==> src/rtl/tiny_fpga_cfg_loader.sv <==
// Configuration sequencer for the tiny_fpga_2x2 fabric: serializes host words
// into bitstream beats, then waits for cfg_ready (with timeout) before enabling run.
module tiny_fpga_cfg_loader #(
  parameter int HOST_WIDTH           = 8,
  parameter int BITSTREAM_DATA_WIDTH = 1,
  parameter int BITSTREAM_BEATS      = 64,
  parameter int TIMEOUT_CYCLES       = 255
) (
  input  logic                            clk,
  input  logic                            rst,
  input  logic                            start,
  input  logic                            host_valid,
  output logic                            host_ready,
  input  logic [HOST_WIDTH-1:0]           host_data,
  output logic                            cfg,
  output logic                            bs_tvalid,
  input  logic                            bs_tready,
  output logic [BITSTREAM_DATA_WIDTH-1:0] bs_tdata,
  output logic                            bs_tlast,
  input  logic                            cfg_ready,
  output logic                            run,
  output logic                            busy,
  output logic                            done,
  output logic                            error
);

  localparam int BEATS_PER_WORD = HOST_WIDTH / BITSTREAM_DATA_WIDTH;
  localparam int BEAT_W         = $clog2(BITSTREAM_BEATS) + 1;
  localparam int SUB_W          = $clog2(BEATS_PER_WORD) + 1;
  localparam int TO_W           = $clog2(TIMEOUT_CYCLES) + 1;

  localparam logic [BEAT_W-1:0] LAST_BEAT = BEAT_W'(BITSTREAM_BEATS - 1);
  localparam logic [SUB_W-1:0]  LAST_SUB  = SUB_W'(BEATS_PER_WORD - 1);
  localparam logic [TO_W-1:0]   TO_LIMIT  = TO_W'(TIMEOUT_CYCLES);

  typedef enum logic [2:0] {
    S_IDLE,
    S_LOAD,
    S_WAIT_DONE,
    S_RUN,
    S_ERROR
  } state_t;

  state_t                  state_reg;
  logic [HOST_WIDTH-1:0]   shift_reg;
  logic [BEAT_W-1:0]       beat_cnt_reg;
  logic [SUB_W-1:0]        sub_cnt_reg;
  logic [TO_W-1:0]         to_cnt_reg;
  logic [TO_W-1:0]         to_cnt_next;
  logic                    word_fire;
  logic                    beat_fire;

  assign word_fire   = host_valid && host_ready;
  assign beat_fire   = bs_tvalid && bs_tready;
  assign to_cnt_next = to_cnt_reg + TO_W'(1);

  always_ff @(posedge clk) begin
    if (rst) begin
      state_reg    <= S_IDLE;
      shift_reg    <= '0;
      beat_cnt_reg <= '0;
      sub_cnt_reg  <= '0;
      to_cnt_reg   <= '0;
      host_ready   <= 1'b0;
      cfg          <= 1'b0;
      bs_tvalid    <= 1'b0;
      bs_tdata     <= '0;
      bs_tlast     <= 1'b0;
      run          <= 1'b0;
      busy         <= 1'b0;
      done         <= 1'b0;
      error        <= 1'b0;
    end else begin
      case (state_reg)
        S_IDLE, S_RUN, S_ERROR: begin
          if (start) begin
            state_reg    <= S_LOAD;
            beat_cnt_reg <= '0;
            sub_cnt_reg  <= '0;
            to_cnt_reg   <= '0;
            host_ready   <= 1'b1;
            cfg          <= 1'b1;
            busy         <= 1'b1;
            bs_tvalid    <= 1'b0;
            bs_tlast     <= 1'b0;
            run          <= 1'b0;
            done         <= 1'b0;
            error        <= 1'b0;
          end
        end

        S_LOAD: begin
          // host_ready is only high while the buffer is empty, so a word
          // capture and a beat handshake can never coincide.
          if (word_fire) begin
            host_ready  <= 1'b0;
            bs_tvalid   <= 1'b1;
            bs_tdata    <= host_data[BITSTREAM_DATA_WIDTH-1:0];
            shift_reg   <= host_data >> BITSTREAM_DATA_WIDTH;
            sub_cnt_reg <= '0;
            bs_tlast    <= (beat_cnt_reg == LAST_BEAT);
          end else if (beat_fire) begin
            beat_cnt_reg <= beat_cnt_reg + BEAT_W'(1);
            if (bs_tlast) begin
              bs_tvalid  <= 1'b0;
              bs_tlast   <= 1'b0;
              host_ready <= 1'b0;
              to_cnt_reg <= '0;
              state_reg  <= S_WAIT_DONE;
            end else if (sub_cnt_reg == LAST_SUB) begin
              bs_tvalid  <= 1'b0;
              host_ready <= 1'b1;
            end else begin
              bs_tdata    <= shift_reg[BITSTREAM_DATA_WIDTH-1:0];
              shift_reg   <= shift_reg >> BITSTREAM_DATA_WIDTH;
              sub_cnt_reg <= sub_cnt_reg + SUB_W'(1);
              bs_tlast    <= ((beat_cnt_reg + BEAT_W'(1)) == LAST_BEAT);
            end
          end
        end

        S_WAIT_DONE: begin
          // The entry cycle counts as the first waiting cycle; cfg_ready is
          // checked first so it wins on the final waiting cycle.
          if (cfg_ready) begin
            state_reg <= S_RUN;
            cfg       <= 1'b0;
            busy      <= 1'b0;
            run       <= 1'b1;
            done      <= 1'b1;
          end else if (to_cnt_next == TO_LIMIT) begin
            state_reg  <= S_ERROR;
            to_cnt_reg <= to_cnt_next;
            cfg        <= 1'b0;
            busy       <= 1'b0;
            run        <= 1'b0;
            error      <= 1'b1;
          end else begin
            to_cnt_reg <= to_cnt_next;
          end
        end

        default: state_reg <= S_IDLE;
      endcase
    end
  end

endmodule

==> config.mk <==
export PLATFORM = ihp-sg13g2
export DESIGN_NAME = tiny_fpga_cfg_loader
export DESIGN_NICKNAME = d
export VERILOG_FILES = /design/src/rtl/tiny_fpga_cfg_loader.sv
export SDC_FILE = /design/constraint.sdc
export NUM_CORES = 1
export LEC_CHECK = 0
export BUFFER_PORTS_ARGS = -buffer_cell sg13g2_buf_4
export CAP_MARGIN = 20
export CORE_UTILIZATION = 45
export CTS_CLUSTER_SIZE = 6
export DETAILED_ROUTE_END_ITERATION = 12
export PLACE_DENSITY = 0.76
export SYNTH_ARGS = -nofsm -noshare
export SYNTH_HDL_FRONTEND = slang
export SYNTH_SLANG_ARGS = --single-unit
export TNS_END_PERCENT = 50
==> constraint.sdc <==
create_clock -name clk -period 1 [get_ports clk]
set_input_delay 0.1 -clock clk [delete_from_list [all_inputs] [get_ports clk]]
set_output_delay 0.1 -clock clk [all_outputs]
set_load 0.02 [all_outputs]
==> results by group, run 1 <==
Min path
  – Hold Path Class: in2reg
  – Hold Startpoint: rst
  – Hold Crit Depth: 2
  – Hold path endpoint: shift_reg[5]

Place
  – PortBufs: 22
  – Area after DPL: approximately 0.0054 sq mm
  – Final Wtd Congestion: slightly below 0.5
  – DPL Wire Length: 6800 um
  – Pre-CTS setup slack: -0.197 ns

Worst setup path
  – Critical R2R Launch: state_reg[0]
  – Capturing point of the worst reg2reg path: to_cnt_reg[5]
  – WS Path Type: reg2reg
  – Crit path launch type: flip-flop
  – CP Max Fanout: 5
  – Worst EP arrival: between 1 and 1.5 ns
  – Reg2reg path depth: 8
  – Worst Setup End Kind: flip-flop
  – Data required, critical path: 1.10 ns
  – Flop2flop setup slack: -0.16 ns

Layout
  – Largest register FFs: 9
  – Most common cell after layout, fill and taps aside: buf_1
  – Final Cell Area: 0.00608 sq mm
  – FILL cells: 472
  – Nets: 462
  – Final core occ: 66.0%
  – Most frequent cells in the layout: buf_1 (80), a21oi_1 (40), tiehi (38), buf_4 (35), dfrbpq_1 (33)
  – Layout cell share with drive strength beyond 1: a little under a quarter
  – Antenna diode count: 0
  – Area delta synth->final: 41.3%

Status
  – Failing checks: setup timing
  – Status: complete, but fails checks

Flow run
  – MaxCap Viol Count: 0

Yosys
  – Register area share after synthesis: a little over two fifths
  – Avg Cell Area, Syn: approximately 15 sq um
  – FF+latch count, synth: 38
  – Library cells used by synthesis: 33
  – Mapped Cells: between 200 and 300
  – Warnings from Yosys: 1
  – Mapped cell area: 0.00430 sq mm

Timing
  – Clk_skew: roughly 0.0064 ns
  – TNS Setup: -3.20 ns
  – PnR worst setup slack: -0.160 ns
  – Rel. slew slack: 89.9%
  – Fmax: 862 MHz
  – Final hold viol count: 0
  – RSZ-0062 raised after global routing: true
  – Max Slew Vio Count: 0
  – Final setup vio count: 38
  – Min cycle time layout: 1.16 ns
  – Worst-margin pin slew: around 0.25 ns
  – Fin crit share: 116%
  – Max-fanout violation count: 0

Detailed routing
  – Drt drc: 0
  – Final antenna-violating net count: 0
  – Drt first-iter violations: roughly 230
  – Vias per cell: roughly 5.6
  – Total Wirelength: about 9600 um
  – Vias after detailed routing: roughly 2600
  – Routed wire per std cell: 21.1 um
  – Drt pass-1 iters: 4

Floorplanning
  – N_taps: 0
  – Initial Utilization: a little under half
  – Core ar.: approximately 0.0092 sq mm
  – Top Ports: 23
  – Die area: ~0.018 sq mm
  – Site Rows: 25
  – Chip height: approximately 130 um
  – Die width: between 100 and 150 um

Power and ir drop
  – P_leak: about 230 nW
  – Peak supply drop: 4.24 mV
  – Power Dens Cells: roughly 570 mW/mm^2
  – Total power draw: 3.47 mW

Global routing
  – Largest net degree at the start of global routing: 9
  – Vias in the first global route: roughly 2600
  – Initial antenna violation count: 0
  – GRT Util Overall: ~7.5%
  – Wire length of the first global-routing pass: 15100 um
  – Remaining global-route overflow: 0

Clock network
  – CTS tree: done
  – Clk buf depth: 2
  – CTS sink cnt: 38
  – Cts hold-fix bufs: 0
  – Clock transition at the registers of the reported paths: around 0.040 ns
  – TritonCTS buffer count: 9
  – CTS root buf: buf_4
  – Worst skew pair latency: approximately 0.23 ns
  – # H-tree levels: 3
==> synth_stat cells <==
library cell   n  area share [%]
and3_1         8             2.4
a21oi_1       51              11
buf_8          1            0.55
nand2_1       26             4.4
a221oi_1       3             1.0
nor2_1        15             2.5
nor2b_2        1            0.30
or2_1          7             1.5
nor3_1        13             2.7
mux2_1         9             3.8
nor4_1         4             1.0
nand4_1        7             1.8
inv_1          7            0.89
nand2b_1      17             3.6
o21ai_1       20             4.2
a21oi_2        2            0.67
tiehi          1            0.17
buf_2          4            0.84
dfrbpq_1      38              43
nor3_2         1            0.38
buf_1         12             2.0
xor2_1         1            0.34
a22oi_1        3            0.76
nand3b_1       3            0.89
nor2b_1        7             1.5
and2_1         9             1.9
nand2b_2       1            0.34
buf_4          2            0.67
nand3_1        8             1.7
nand2_2        1            0.25
or3_1          7             2.1
a21o_1         2            0.59
and4_1         1            0.34
==> power by group <==
part	switching, mW	total [mW]	internal, mW
logic	0.289	0.575	0.286
clock network	0.373	0.765	0.392
registers	0.0207	2.13	2.11
==> how the worst max path moves through the flow <==
stage               slack (ns)       endpoint  depth (start not counted)    startpoint
global route             -0.22  to_cnt_reg[5]                          8  state_reg[0]
CTS                      -0.12  to_cnt_reg[5]                          8  state_reg[0]
global placement         -0.12  to_cnt_reg[8]                          8  state_reg[1]
detailed placement       -0.20  to_cnt_reg[5]                          8  state_reg[1]
floorplan                -0.09  to_cnt_reg[5]                          7      bs_tlast
finish                   -0.16  to_cnt_reg[5]                          8  state_reg[0]
==> cells by family (layout without fill, tap and decap cells) <==
group	Yosys count	after routing	synth area share [%]
other	1	38	0.169
xor gates and xnor gates	1	1	0.337
buffers and inverters	26	150	4.97
and+or+nand+nor	136	136	29.5
muxes	9	9	3.79
DFF	38	38	43.3
AOI/OAI and AO/OA	81	81	18.0
==> layout make-up <==
type / count / area [sq um] / share of cell area [%]
Clock buffer: 14 / 167 / 2.74
Clock inverter: 2 / 10.9 / 0.179
Inverter: 7 / 38.1 / 0.626
Multi-Input combinational cell: 227 / 2390 / 39.3
Sequential cell: 38 / 1870 / 30.8
Tie cell: 38 / 276 / 4.53
Timing Repair Buffer: 127 / 1330 / 21.9
==> metal layers <==
layer	part of all wire [%]	wire length [um]	vias to the layer above	GRT usage, %
Metal1	-	-	1346	-
Metal2	57	5470	1103	21.3
Metal4	5.0	480	5	0.0534
Metal3	38	3600	102	10.1
Metal5	0.16	15	-	0
==> through the flow <==
stage,cells,hold WS (ns)
6_report,453,0.0413
5_1_grt,453,0.0152
3_5_place_dp,417,0.272
2_1_floorplan,329,0.209
4_1_cts,447,0.0313
3_3_place_gp,417,0.271
==> critical path: stages (launching register included) <==
cell and delay (ns):
dfrbpq_2 0.21, nor2b_2 0.11, buf_1 0.08, a21oi_2 0.10, nand4_1 0.14, buf_4 0.12
buf_2 0.08, or3_1 0.13, a21oi_1 0.07
==> repair_timing <==
| item | CTS | global route |
|---|---|---|
| gates resized for setup | 27 | 29 |
| pin swaps | 34 | 23 |
| setup buffers | 15 | 7 |
| gates cloned | 0 | 0 |
| endpoints found under the hold margin | 0 | 0 |
| endpoints found under the setup margin | 38 | 39 |
No activity file was read; power rests on OpenSTA's default activity.
==> run 2, diff against run 1 <==
Settings changed: CORE_UTILIZATION 45 to 50, PLACE_DENSITY 0.76 to 0.82.
==> run 2 against run 1 <==
  * The run still ends with setup timing unresolved
  * Worst setup slack worse by 0.042 ns
  * Via count is 3.8% higher
  * Power is 0.66% lower
  * Clock skew hardly changed
  * Critical path depth stayed put
  * Worst hold slack worse by 0.0037 ns
  * Sequential cell count stayed put
  * Combinational power hardly changed
  * Global-route usage is 0.70 points higher
  * Non-clock buffer count is 1 lower
  * Cell count is 0.44% lower
  * Register-to-register slack worse by 0.04 ns
  * Critical endpoint is now beat_cnt_reg[3]
  * Highest routed layer unchanged
==> results by group, run 2 (synthesis results as in run 1) <==
Timing
  – RSZ-0062 raised after global routing: true
  – Max Slew Vio Count: 0
  – Min cycle time layout: between 1 and 1.5 ns
  – Rel. slew slack: between 80% and 90%
  – PnR worst setup slack: -0.202 ns
  – Max-fanout violation count: 0
  – Fin crit share: 120%
  – Worst-margin pin slew: around 0.26 ns
  – Fmax: 832 MHz
  – Final hold viol count: 0
  – TNS Setup: -4.41 ns
  – Clk_skew: around 0.0063 ns
  – Final setup vio count: 38

Floorplanning
  – Site Rows: 24
  – N_taps: 0
  – Die area: ~0.016 sq mm
  – Die width: around 130 um
  – Core ar.: 0.00836 sq mm
  – Chip height: about 130 um
  – Top Ports: 23
  – Initial Utilization: between 50% and 60%

Layout
  – FF+latch area: 0.00187 sq mm
  – Footprint of the multi-input gates: 0.00243 sq mm
  – Largest register FFs: 9
  – Final std cells w/o fill: about 450
  – FILL cells: 380
  – Layout cell share with drive strength beyond 1: between 20 and 25%
  – Nets: ~460
  – Area delta synth->final: 40.3%
  – Most common cell after layout, fill and taps aside: buf_1
  – Final core occ: between 70% and 80%
  – Most frequent cells in the layout: buf_1 (81), tiehi (38), buf_4 (36), a21oi_1 (33), dfrbpq_1 (32)
  – Antenna diode count: 0

Clock network
  – Cts hold-fix bufs: 0
  – CTS tree: done
  – CTS sink cnt: 38
  – CTS root buf: buf_4
  – TritonCTS buffer count: 9
  – Clock transition at the registers of the reported paths: approximately 0.040 ns
  – Worst skew pair latency: 0.23 ns
  – # H-tree levels: 3
  – Clk buf depth: 2

Worst setup path
  – Most used cell, CP: buf_4
  – WS Path Type: reg2reg
  – Crit path launch type: flip-flop
  – Flop2flop setup slack: -0.20 ns
  – Worst Setup End Kind: flip-flop
  – CP max-delay cell: dfrbpq_2
  – CP delay by family, top: buffers and inverters
  – CP bufs+invs: 4
  – Data required, critical path: about 1.1 ns
  – Worst EP arrival: 1.30 ns
  – Reg2reg path depth: 8
  – Crit path largest cell delay: 0.25 ns
  – Critical R2R Launch: state_reg[1]
  – CP cell instances: buf_8 -> nand3b_1 -> buf_4 -> buf_1 -> nand4_1 -> buf_4 -> o21ai_1 -> a21oi_1
  – CP Max Fanout: 7
  – Capturing point of the worst reg2reg path: beat_cnt_reg[3]

Detailed routing
  – Drt pass-1 iters: 4
  – Drt first-iter violations: ~220
  – Metal2 wire length: around 5300 um
  – Total Wirelength: between 9000 and 10000 um
  – Final antenna-violating net count: 0
  – Drt drc: 0
  – Metal3 WL: 3530 um
  – Metal4 wire len: between 700 and 800 um
  – Vias after detailed routing: around 2700
  – Vias per cell: between 5 and 6
  – Routed wire per std cell: 21.3 um

Global routing
  – GRT Util Overall: 8.21%
  – Remaining global-route overflow: 0
  – Largest net degree at the start of global routing: 9
  – Initial antenna violation count: 0
  – Vias in the first global route: between 2000 and 3000
  – Wire length of the first global-routing pass: 15100 um

Flow run
  – MaxCap Viol Count: 0

Place
  – PortBufs: 22
  – Final Wtd Congestion: just under 0.5
  – Placed cell count: 415
  – DPL Wire Length: roughly 6700 um

Status
  – Failing checks: setup timing
  – Status: complete, but fails checks

Power and ir drop
  – Peak supply drop: around 6.6 mV
  – Total power draw: around 3.4 mW
  – Sequential Power Share: between 60% and 70%
  – Psw: just under 0.7 mW
  – P_leak: 188 nW
  – Sw Share: 19.9%
  – Clock network fraction of total power: about a fifth
  – Internal: approximately 2.8 mW
  – Comb pwr share: 16.7%
  – Power Dens Cells: about 570 mW/mm^2

Min path
  – Hold Path Class: in2reg
  – Hold Crit Depth: 2
  – Hold path endpoint: beat_cnt_reg[0]
  – Hold Startpoint: rst
run 2: timing repair:
action	4_1_cts	5_1_grt
endpoints found under the setup margin	38	39
setup buffers	12	9
pin swaps	27	30
resized for setup	38	27
cloned	0	0
run 2: worst max path at each step:
stage            startpoint               to  slack (ns)  cells after the start
2_1_floorplan      bs_tlast    to_cnt_reg[5]       -0.09                      7
3_3_place_gp   state_reg[0]  beat_cnt_reg[3]       -0.12                      6
3_5_place_dp   state_reg[0]     state_reg[2]       -0.20                      7
4_1_cts        state_reg[1]    to_cnt_reg[6]       -0.12                      6
5_1_grt        state_reg[0]  beat_cnt_reg[3]       -0.24                      8
6_report       state_reg[1]  beat_cnt_reg[3]       -0.20                      8
run 2: area by class of cell:
cell class / instances / share of cell area (%)
Sequential cell: 38 / 31.0
Inverter: 7 / 0.631
Multi-Input combinational cell: 227 / 40.2
Timing Repair Buffer: 126 / 20.7
Tie cell: 38 / 4.57
Clock buffer: 13 / 2.65
Clock inverter: 2 / 0.180
run 2: power groups by stage:
| stage | Clock (mW) | Sequential (mW) | Combinational [mW] |
|---|---|---|---|
| after floorplan | 0 | 2.16 | 0.245 |
| after global placement | 0 | 2.15 | 0.434 |
| after detailed placement | 0 | 2.15 | 0.443 |
| after CTS | 0.768 | 2.13 | 0.500 |
| after global routing | 0.833 | 2.13 | 0.619 |
| final | 0.738 | 2.13 | 0.577 |
run 2: routing by layer:
metal | vias up | track usage (%) | share of wire (%)
Metal5 | - | 0 | 0.14
Metal4 | 4 | 0.589 | 8.0
Metal3 | 130 | 10.7 | 37
Metal2 | 1180 | 23.2 | 55
Metal1 | 1339 | - | -
run 2: metrics by stage:
| stage | area (sq um) | hold WS (ns) | setup slack (ns) |
|---|---|---|---|
| CTS | 5830 | 0.0207 | -0.120 |
| floorplan | 4580 | 0.209 | -0.0857 |
| global route | 6040 | 0.0157 | -0.241 |
| global placement | 5380 | 0.264 | -0.124 |
| detailed placement | 5380 | 0.268 | -0.195 |
| finish | 6040 | 0.0376 | -0.202 |
==> run 3, diff against run 2 <==
Settings changed: ABC_AREA from default to 1, CORE_MARGIN from default to 24, SKIP_CTS_REPAIR_TIMING from default to 1.
==> run 3 against run 2 <==
  * The run still ends with setup timing unresolved
  * Register-to-register slack barely moved
  * Routed wire length fell by 15%
  * Worst setup slack improved by 0.013 ns
  * Non-clock buffer count fell by 25
  * Maximum frequency rose by 1.1%
  * Count of clock-buffer cells in the layout did not move
  * First-iteration DRC count fell by 26%
  * Sequential cell count did not move
  * Via count fell by 12%
  * Sequential share of layout area rose by 3.1 points
  * Sequential power rose by 15%
  * Die area rose by 16%
  * Critical path type unchanged
==> results by group, run 3 <==
Timing
  – Max Slew Vio Count: 0
  – Final hold viol count: 0
  – Clk_skew: roughly 0.01 ns
  – Fmax: 841 MHz
  – Min cycle time layout: between 1 and 1.5 ns
  – RSZ-0062 raised after global routing: true
  – Final setup vio count: 37
  – Max-fanout violation count: 0
  – PnR worst setup slack: -0.189 ns
  – Worst-margin pin slew: 0.234 ns
  – Hold Slack: 0.0355 ns
  – Fin crit share: 119%
  – Rel. slew slack: about 91%

Floorplanning
  – Top Ports: 23
  – N_taps: 0
  – Die width: ~140 um
  – Site Rows: 23
  – Die area: roughly 0.019 sq mm
  – Initial Utilization: between 50% and 60%
  – Core ar.: between 0.007 and 0.008 sq mm
  – Chip height: around 140 um

Worst setup path
  – CP bufs+invs: 2
  – Crit path largest cell delay: ~0.21 ns
  – CP cell instances: inv_4 -> nand2_2 -> nor2_2 -> nand2_1 -> nand3_1 -> nor2_2 -> buf_8 -> a21oi_1 -> nor2_1
  – CP max-delay cell: dfrbpq_2
  – Worst EP arrival: 1.29 ns
  – WS Path Type: reg2reg
  – Most used cell, CP: nor2_2
  – Data required, critical path: about 1.1 ns
  – CP Max Fanout: 7
  – Worst Setup End Kind: flip-flop
  – CP delay by family, top: simple AND/OR/NAND/NOR gates
  – Crit path launch type: flip-flop

Detailed routing
  – Drt pass-1 iters: 4
  – Drt drc: 0
  – Total Wirelength: about 8200 um
  – Drt first-iter violations: between 150 and 200
  – Final antenna-violating net count: 0
  – Vias after detailed routing: 2324
  – Vias per cell: 5.21
  – Routed wire per std cell: ~18 um

Global routing
  – Remaining global-route overflow: 0
  – Wire length of the first global-routing pass: approximately 12000 um
  – Largest net degree at the start of global routing: 9
  – GRT Util Overall: roughly 5.7%
  – Vias in the first global route: 2211
  – Initial antenna violation count: 0

Power and ir drop
  – Power Dens Cells: 1010 mW/mm^2
  – Peak supply drop: about 20 mV
  – P_leak: 171 nW

Layout
  – Most common cell after layout, fill and taps aside: buf_1
  – Final Cell Area: around 0.0055 sq mm
  – Largest register FFs: 9
  – FILL cells: ~410
  – Layout cell share with drive strength beyond 1: about a fifth
  – Final std cells w/o fill: roughly 450
  – Area delta synth->final: 35.7%
  – Nets: 456
  – Antenna diode count: 0
  – Final core occ: a little over two thirds
  – Most frequent cells in the layout: buf_1 (74), nand2_1 (51), tiehi (38), nor2_1 (34), dfrbpq_1 (34)

Clock network
  – CTS sink cnt: 38
  – CTS tree: done
  – # H-tree levels: 3
  – CTS root buf: buf_4
  – TritonCTS buffer count: 9
  – Clk buf depth: 2
  – Worst skew pair latency: ~0.23 ns
  – Clock transition at the registers of the reported paths: around 0.050 ns

Place
  – Placed cell count: 420
  – Pre-CTS setup slack: -0.133 ns
  – Area after DPL: ~0.0051 sq mm
  – DPL Wire Length: a little over 6000 um
  – Final Wtd Congestion: a little under 0.5
  – PortBufs: 22

Yosys
  – Register area share after synthesis: about 46%
  – Top cells by count, synth: nand2_1 (62), nor2_1 (40), dfrbpq_1 (38)
  – FF+latch count, synth: 38
  – Post-synth top area share: between 40% and 50%
  – Avg Cell Area, Syn: 13.5 sq um
  – Library cells used by synthesis: 24
  – Mux share of post-synthesis cell area: 0%
  – Most numerous cell in the Yosys netlist: nand2_1
  – Ys flop type: dfrbpq_1
  – Simple-Gate Fraction of Synth Area: roughly 35%
  – Post-synthesis compound-gate area fraction: around an eighth
  – Warnings from Yosys: 1
  – Mapped cell area: 0.00404 sq mm
  – Mapped Cells: about 300
  – XOR/XNOR Fraction of Synth Area: 1.44%
  – Yosys top cell by area: dfrbpq_1
  – Synth top area cells: dfrbpq_1 (46%), nand2_1 (11%), a21oi_1 (7.2%), nor2_1 (7.2%), inv_1 (3.8%)
  – Largest family of logic cells by synthesized area: simple AND/OR/NAND/NOR gates

Status
  – Status: complete, but fails checks
  – Failing checks: setup timing

Min path
  – Hold Path Class: in2reg

Flow run
  – MaxCap Viol Count: 0
-- run 3: cell count changes in the layout (fill, tap and decap cells not counted), moves of 9 or more --
cell	delta
nand2_2	+17
a21oi_2	-12
inv_1	+20
nand2_1	+27
nor2_1	+25
mux2_1	-9
-- run 3: routing by layer --
layer	routed length, um	vias up	track usage (%)
Metal1	-	1241	-
Metal2	4580	1031	14.7
Metal3	3270	52	8.65
Metal4	307	0	0
Metal5	0	-	0
-- run 3: kinds of logic after synthesis --
kind of cell	count (synthesis)
flops	38
xor+xnor	4
other cells	1
buf+inv	37
compound gates	50
simple gates	169
-- run 3: area by class of cell --
| class | count | area [sq um] | area share [%] |
|---|---|---|---|
| tie | 38 | 276 | 5.03 |
| sequential | 38 | 1870 | 34.1 |
| multi-input combinational | 223 | 2040 | 37.3 |
| inverter | 31 | 183 | 3.34 |
| clock buffer | 13 | 160 | 2.91 |
| clock inverter | 2 | 10.9 | 0.199 |
| timing repair buffer | 101 | 938 | 17.1 |
-- run 3: worst paths after layout --
path              slack, ns         endpoint  depth (start not counted)            from
setup / recovery      -0.19  beat_cnt_reg[2]                          9    state_reg[1]
hold / removal         0.04   sub_cnt_reg[2]                          2             rst
setup reg to reg      -0.19  beat_cnt_reg[2]                          9    state_reg[1]
hold reg to reg        0.29   sub_cnt_reg[3]                          2  sub_cnt_reg[3]
-- run 3: where the power goes --
part	total, mW	internal, mW	switching, mW
registers	2.46	2.36	0.105
clock network	0.748	0.381	0.367
logic	2.32	0.951	1.37
-- run 3: metrics by stage --
stage	TNS, ns	total power, mW
finish	-3.84	5.53
global route	-6.45	5.86
CTS	-3.26	5.21
detailed placement	-2.73	4.46
global placement	-1.35	4.40
floorplan	-0.421	3.71
